## src/rtl/mux_arb_pkg.sv

```systemverilog
// rtl/mux_arb_pkg.sv - shared types and constants for the 2:1 round-robin mux arbiter
package mux_arb_pkg;

   // Output stage occupancy: EMPTY means Y holds no word, FULL means Y_valid is high
   typedef enum logic {
      ST_EMPTY = 1'b0,
      ST_FULL  = 1'b1
   } arb_state_e;

   // Grant encoding doubles as the mux select value driven on S
   localparam logic GNT_A = 1'b0;
   localparam logic GNT_B = 1'b1;

   localparam int DEFAULT_DATA_W = 8;

endpackage

```

## src/rtl/rr_grant2.sv

```systemverilog
// rtl/rr_grant2.sv - combinational two-way round-robin grant
module rr_grant2
   import mux_arb_pkg::*;
(
   input  logic A_valid,
   input  logic B_valid,
   input  logic last_grant,
   output logic gnt,
   output logic any
);

   // Contention goes to the side that did not win last; a lone requester always wins
   always_comb begin
      any = A_valid | B_valid;
      gnt = GNT_A;
      if (A_valid && B_valid) begin
         gnt = ~last_grant;
      end else if (B_valid) begin
         gnt = GNT_B;
      end
   end

endmodule

```

## src/rtl/mux2_rr_arbiter.sv

```systemverilog
// rtl/mux2_rr_arbiter.sv - round-robin 2:1 mux with one-entry registered output stage (optional MUX_ARB_STATS_EN grant counters)
module mux2_rr_arbiter
   import mux_arb_pkg::*;
#(
   parameter int DATA_W = DEFAULT_DATA_W
`ifdef MUX_ARB_STATS_EN
   ,
   parameter int CNT_W = 16
`endif
)
(
   input  logic              clk,
   input  logic              rst,
   input  logic              A_valid,
   input  logic [DATA_W-1:0] A,
   output logic              A_ready,
   input  logic              B_valid,
   input  logic [DATA_W-1:0] B,
   output logic              B_ready,
   output logic              S,
   output logic              Y_valid,
   output logic [DATA_W-1:0] Y,
   input  logic              Y_ready
`ifdef MUX_ARB_STATS_EN
   ,
   output logic [CNT_W-1:0]  cnt_A,
   output logic [CNT_W-1:0]  cnt_B
`endif
);

   arb_state_e state;
   arb_state_e state_next;
   logic       last_grant;
   logic       gnt;
   logic       any;
   logic       can_load;
   logic       load;

   rr_grant2 u_grant (
      .A_valid    (A_valid),
      .B_valid    (B_valid),
      .last_grant (last_grant),
      .gnt        (gnt),
      .any        (any)
   );

   // The stage can take a word when empty or when its current word leaves this cycle;
   // reset suppresses accepts so no handshake is reported while state is being cleared
   assign can_load = (state == ST_EMPTY) || Y_ready;
   assign load     = !rst && can_load && any;
   assign A_ready  = load && (gnt == GNT_A);
   assign B_ready  = load && (gnt == GNT_B);
   assign Y_valid  = (state == ST_FULL);

   // Occupancy state register
   always_ff @(posedge clk) begin
      if (rst) begin
         state <= ST_EMPTY;
      end else begin
         state <= state_next;
      end
   end

   // Next occupancy: a load always leaves the stage full; a drain without load empties it
   always_comb begin
      state_next = state;
      case (state)
         ST_EMPTY: begin
            if (load) begin
               state_next = ST_FULL;
            end
         end
         ST_FULL: begin
            if (load) begin
               state_next = ST_FULL;
            end else if (Y_ready) begin
               state_next = ST_EMPTY;
            end
         end
         default: state_next = ST_EMPTY;
      endcase
   end

   // Capture the granted word and its select; last_grant starts at B so A wins first contention
   always_ff @(posedge clk) begin
      if (rst) begin
         Y          <= '0;
         S          <= GNT_A;
         last_grant <= GNT_B;
      end else if (load) begin
         Y          <= (gnt == GNT_B) ? B : A;
         S          <= gnt;
         last_grant <= gnt;
      end
   end

`ifdef MUX_ARB_STATS_EN
   // Per-port accept counters, saturating at all-ones
   always_ff @(posedge clk) begin
      if (rst) begin
         cnt_A <= '0;
         cnt_B <= '0;
      end else begin
         if (A_ready && (cnt_A != '1)) begin
            cnt_A <= cnt_A + CNT_W'(1);
         end
         if (B_ready && (cnt_B != '1)) begin
            cnt_B <= cnt_B + CNT_W'(1);
         end
      end
   end
`endif

endmodule

```

## config.mk

```make
export PLATFORM = asap7
export DESIGN_NAME = mux2_rr_arbiter
export DESIGN_NICKNAME = d
export VERILOG_FILES = /design/src/rtl/mux_arb_pkg.sv /design/src/rtl/rr_grant2.sv /design/src/rtl/mux2_rr_arbiter.sv
export SDC_FILE = /design/constraint.sdc
export NUM_CORES = 1
export LEC_CHECK = 0
export CAP_MARGIN = 40
export CORE_AREA = 1 1 7.2 7.4
export CORNER = TC
export CTS_CLUSTER_DIAMETER = 30
export DETAILED_ROUTE_END_ITERATION = 16
export DIE_AREA = 0 0 8.2 8.4
export DONT_BUFFER_PORTS = 1
export SLEW_MARGIN = 15
export SYNTH_ARGS = -nofsm -noshare
export SYNTH_HDL_FRONTEND = slang
export SYNTH_HIERARCHICAL = 1
export SYNTH_MINIMUM_KEEP_SIZE = 0
export SYNTH_SLANG_ARGS = --single-unit
export TNS_END_PERCENT = 30
```

## constraint.sdc

```tcl
# times in ps, capacitances in fF
create_clock -name clk -period 180 [get_ports clk]
set_input_delay 18 -clock clk [delete_from_list [all_inputs] [get_ports clk]]
set_output_delay 18 -clock clk [all_outputs]
set_load 3 [all_outputs]
```

==> flow_summary.yaml, run 1 <==
outcome:
  status: "finished, violations left"
  violations: "negative setup slack"
logic_synthesis:
  synth_common_cells: "12 x INVx1, 11 x DFFHQNx1"
  synth.distinct_cells: 21
  syn_area_um2: 10.0
  synthTopCellsByArea: "DFFHQNx1 32%, AO31x2 19%, OA211x2 9.3%"
  syn-num-nets: 96
  yosysMostFrequentCell: "INVx1"
  syn_inst: 75
  ys_ff_latch: 11
  netlist.area_leader.share_pct: 32.0
  yosysWarnings: 33
  yosys.area.top_type: "DFFHQNx1"
  async_reset_ff_share_pct: 0
  ys_seq_area_share_pct: 32.0
  syn-mean-instance-area_um2: 0.134
  ys.flop_type: "DFFHQNx1"
worst_setup_path:
  end_kind: "primary output"
  cp_max_fo: 3
  required_ps: 162
  crit_start: "last_grant"
  r2r_setup_slack_ps: -21
  start_kind: "flop"
  cp_data_arrival_time_ps: 190
  r2r_start: "last_grant"
  worstSetupPathType: "reg2out"
final_layout:
  drive_above_1_share_pct: 61.1
  fill_cells: 175
  areaGrowthSynthToFinish_pct: 27.6
  final_util_pct: 33.5
  diodes: 0
  fin_nets: 112
route:
  routed_wl_um: 214
  wl_m3_um: 76
  drtIter0Drc: 11
  drt-pass1-iter-count: 2
  detail-route-antenna-nets: 0
  drc: 0
  m4_length_um: 25
  via_per_inst: 5.07
  wl_m2_um: 82
  via_count: 689
  wire_per_inst_um: 1.57
die:
  die_w_um: 8.20
  num_io_pins: 33
  die_h_um: 8.40
  start_util_pct: 26.2
  fp.coreArea_um2: 38.2
  rows: 23
  dieArea_um2: 68.9
clock_tree:
  cts.sinks: 11
  clock_latency_ps: 40
  cts.clk_slew.worst_paths_ps: 22
  root_buffer: "BUFx2"
  htree_levels: 1
  numCtsBuffers: 3
  cts_tree: "done"
  cts_buffer_depth: 2
global_routing:
  busiest_layer: "M2"
  overflow: 0
  grt_pass1_wl_um: 365
  grt_use_m3_pct: 7.02
  first_global_vias: 763
  grt_util_m2_pct: 8.69
  grtUsageTotal_pct: 4.46
  use_m4_pct: 2.40
  grt_max_degree: 20
power_and_ir_drop:
  power_density_nw_per_um2: 14600
  ir_worst_vdd_v: 0.00262
  p_leak_nw: 10.3
  power_uw: 188
placement:
  io_buffers: 0
  gp_congestion: 0.478
  dp_slack_ps: -12.1
  hpwlAfterDp_um: 171
sta:
  final_min_period_over_clock_period_pct: 116
  clock_skew_ps: 1.61
  slew_viol_final: 0
  rsz0062_at_grt: "yes"
  worstMarginPinSlew_ps: 55.5
  finalHoldViolCount: 0
  setup_viol: 10
  fmax_mhz: 4800
  fin_ws_ps: -28.2
  relSlewSlack_pct: 82.7
  final.min_clock_period_ps: 208
hold_path:
  min_from: "A[7]"
  hold_class: "in2reg"
run:
  drv_cap: 0
## registers in the layout, summed over array words and instances (netlist names)
signal	flops
last_grant	1
S	1
Y_valid	1
Y	8
## logic make-up (layout without fill, tap and decap cells)
kind of cell	Yosys count	count (layout)	synth area share [%]
buf+inv	21	36	13.5
flops	11	11	32.0
compound gates	29	29	42.2
simple gates	14	14	12.4
## critical path, cell delays in order, from the launching register on
cell      delay, ps
DFFHQNx1         55
INVx1            15
AOI21x1          21
INVx6            12
AND4x2           46
## through the flow
step	cells	hold WS (ps)	cell area, um^2	TNS (ps)
CTS	137	8.20	12.9	-225
floorplan	75	14.5	10.1	-8.27
global route	136	5.34	12.8	-279
detailed placement	126	15.6	11.8	-31.2
finish	136	8.75	12.8	-207
global placement	126	15.0	11.8	-20.9
## report_power, final
part           internal, mW  switching (mW)
Combinational        0.0303          0.0285
Clock                0.0225          0.0247
Sequential           0.0794         0.00216
## cell type report
class / instances / area (um^2) / area share (%)
multi-input combinational: 43 / 5.55 / 43.4
sequential: 11 / 3.21 / 25.1
timing repair buffer: 17 / 1.63 / 12.8
tap: 46 / 1.34 / 10.5
inverter: 15 / 0.773 / 6.04
clock buffer: 4 / 0.292 / 2.28
## layer usage
metal	part of all wire, %	up-vias
M1	-	283
M2	38	337
M3	36	52
M4	12	17
M5	14	0
M6	0	0
M7	0	-
## timing repair
action / in CTS / in global routing
pin swaps: 2 / 1
setup buffers: 5 / 0
hold buffers: 2 / 0
resized for setup: 7 / 2
setup endpoints to repair: 12 / 11
endpoints found under the hold margin: 2 / 0
## path summary, 6_finish.rpt
path	endpoint	cells after the start
max reg2reg	Y[3]	7
min reg2reg	S	1
min	Y[7]	2
max	A_ready	4
## layout by cell type (no fill, tap or decap)
| master | instances |
|---|---|
| AND2x2 | 8 |
| AND4x2 | 1 |
| AO21x1 | 8 |
| AO31x2 | 8 |
| AOI211x1 | 1 |
| AOI21x1 | 1 |
| BUFx2 | 6 |
| BUFx3 | 12 |
| BUFx6f | 3 |
| DFFHQNx1 | 11 |
| INVx1 | 12 |
| INVx2 | 1 |
| INVx3 | 1 |
| INVx6 | 1 |
| NOR2x1 | 1 |
| NOR2x2 | 1 |
| OA211x2 | 8 |
| OA21x2 | 1 |
| OA31x2 | 1 |
| OAI21x1 | 1 |
| OR2x2 | 2 |
| OR3x2 | 1 |
Power figures use the tool's default switching activity.
==> run 2, diff against run 1 <==
--- a/config.mk
+++ b/config.mk
@@ -6,12 +6,13 @@
 export NUM_CORES = 1
 export LEC_CHECK = 0
 export CAP_MARGIN = 40
-export CORE_AREA = 1 1 7.2 7.4
+export CORE_AREA = 1 1 5.5 5.7
 export CORNER = TC
 export CTS_CLUSTER_DIAMETER = 30
 export DETAILED_ROUTE_END_ITERATION = 16
-export DIE_AREA = 0 0 8.2 8.4
+export DIE_AREA = 0 0 6.5 6.7
 export DONT_BUFFER_PORTS = 1
+export PLACE_DENSITY = 0.71
 export SLEW_MARGIN = 15
 export SYNTH_ARGS = -nofsm -noshare
 export SYNTH_HDL_FRONTEND = slang
==> run 2 against run 1 <==
Sequential share of layout area rose by 0.95 points. The run still ends with negative setup slack unresolved. Sequential cell count did not move. Non-clock buffer count fell by 3. Maximum frequency fell by 0.62%. Largest power group unchanged.
==> flow_summary.yaml, run 2 (synthesis gave the netlist of run 1 again) <==
outcome:
  status: "finished, violations left"
  violations: "negative setup slack"
power_and_ir_drop:
  pwr-share-comb_pct: 30.5
  ir_worst_vdd_v: 0.00555
  seqPwrFrac_pct: 43.9
  power_density_nw_per_um2: 15100
  power_uw: 186
  p_leak_nw: 10.2
  power_frac_clock_pct: 25.6
  switching_share_pct: 29.5
  p_int_uw: 131
  power_switching_uw: 54.9
clock_tree:
  cts_buffer_depth: 2
  numCtsBuffers: 3
  htree_levels: 1
  clock_latency_ps: 40
  cts.clk_slew.worst_paths_ps: 22
  cts_tree: "done"
  cts.sinks: 11
  root_buffer: "BUFx2"
sta:
  holdWs_ps: 8.57
  relSlewSlack_pct: 82.9
  setup_viol: 10
  final.min_clock_period_ps: 209
  fin_setup_tns_ps: -138
  rsz0062_at_grt: "yes"
  fin_ws_ps: -29.5
  slew_viol_final: 0
  clock_skew_ps: 2.45
  finalHoldViolCount: 0
  fmax_mhz: 4770
  final_min_period_over_clock_period_pct: 116
  worstMarginPinSlew_ps: 54.9
route:
  via_count: 678
  wire_per_inst_um: 1.49
  via_per_inst: 5.60
  drtIter0Drc: 5
  drt-pass1-iter-count: 2
  m4_length_um: 20
  highest_layer: "M5"
  detail-route-antenna-nets: 0
  routed_wl_um: 180
  wl_m3_um: 76
  drc: 0
  wl_m2_um: 62
die:
  rows: 17
  start_util_pct: 49.4
  fp.coreArea_um2: 20.3
  die_w_um: 6.50
  dieArea_um2: 43.6
  num_io_pins: 33
  die_h_um: 6.70
placement:
  gp_congestion: 0.479
  dp_slack_ps: -13.8
  hpwlAfterDp_um: 146
  io_buffers: 0
  placed_area_um2: 11.4
final_layout:
  drive_above_1_share_pct: 59.8
  largest_reg_flops: 8
  largest-register: "Y"
  final_common_cell: "INVx1"
  fin_nets: 109
  areaGrowthSynthToFinish_pct: 23.0
  diodes: 0
  layout_common_cells: "12 x INVx1, 11 x DFFHQNx1"
  fin_area_um2: 12.3
worst_setup_path:
  start_kind: "flop"
  r2r_setup_slack_ps: -13
  r2r_cells: 6
  cp_max_fo: 4
  cp_data_arrival_time_ps: 191
  worstSetupPathType: "reg2out"
  r2r_start: "last_grant"
  required_ps: 162
  end_kind: "primary output"
  reg2reg_to: "Y[3]"
global_routing:
  grt_max_degree: 20
  grtUsageTotal_pct: 5.46
  first_global_vias: 660
  grt_pass1_wl_um: 288
  overflow: 0
hold_path:
  min_from: "A[0]"
  hold_depth: 2
  hold_class: "in2reg"
  hold_path_end: "Y[0]"
run:
  drv_cap: 0
## run 2: layer usage
layer,vias up,track usage [%]
M1,277,-
M2,344,9.50
M3,38,9.73
M4,19,3.21
M5,0,4.92
M6,0,0
M7,-,0
## run 2: timing repair
item | CTS | global route
pin swaps | 4 | 4
endpoints found under the setup margin | 12 | 11
setup buffers | 3 | 0
hold endpoints to repair | 2 | 0
resized for setup | 5 | 2
hold buffers | 2 | 0
## run 2: area by class of cell
| cell class | count | area (um^2) |
|---|---|---|
| clock buffer | 4 | 0.292 |
| fill | 114 | 7.99 |
| timing repair buffer | 14 | 1.43 |
| sequential | 11 | 3.21 |
| multi-input combinational | 43 | 5.67 |
| tap | 34 | 0.991 |
| inverter | 15 | 0.744 |
## run 2: worst max-delay path by stage
stage                from       to  slack (ps)  depth (start not counted)
2_1_floorplan  last_grant        S          -4                          7
3_3_place_gp   last_grant     Y[7]         -11                          6
3_5_place_dp   last_grant     Y[7]         -14                          6
4_1_cts        last_grant  A_ready         -29                          4
5_1_grt        last_grant  A_ready         -37                          4
6_report       last_grant  A_ready         -29                          4
## run 2: power groups by stage
stage               clock (mW)  combinational [mW]  sequential, mW
detailed placement           0              0.0520          0.0843
CTS                     0.0478              0.0567          0.0816
global placement             0              0.0517          0.0842
global route            0.0500              0.0594          0.0818
finish                  0.0476              0.0567          0.0816
floorplan                    0              0.0464          0.0841
## run 2: through the flow
step / util, % / std cells
2_1_floorplan: - / 75
3_3_place_gp: 56.0 / 112
3_5_place_dp: 56.0 / 112
4_1_cts: 60.3 / 121
5_1_grt: 60.7 / 121
6_report: 60.7 / 121
## run 2: worst max-delay path, stage by stage (launching register included)
cell and delay, ps:
DFFHQNx1 55, INVx1 14, AOI21x1 21, INVx4 14, AND4x2 47
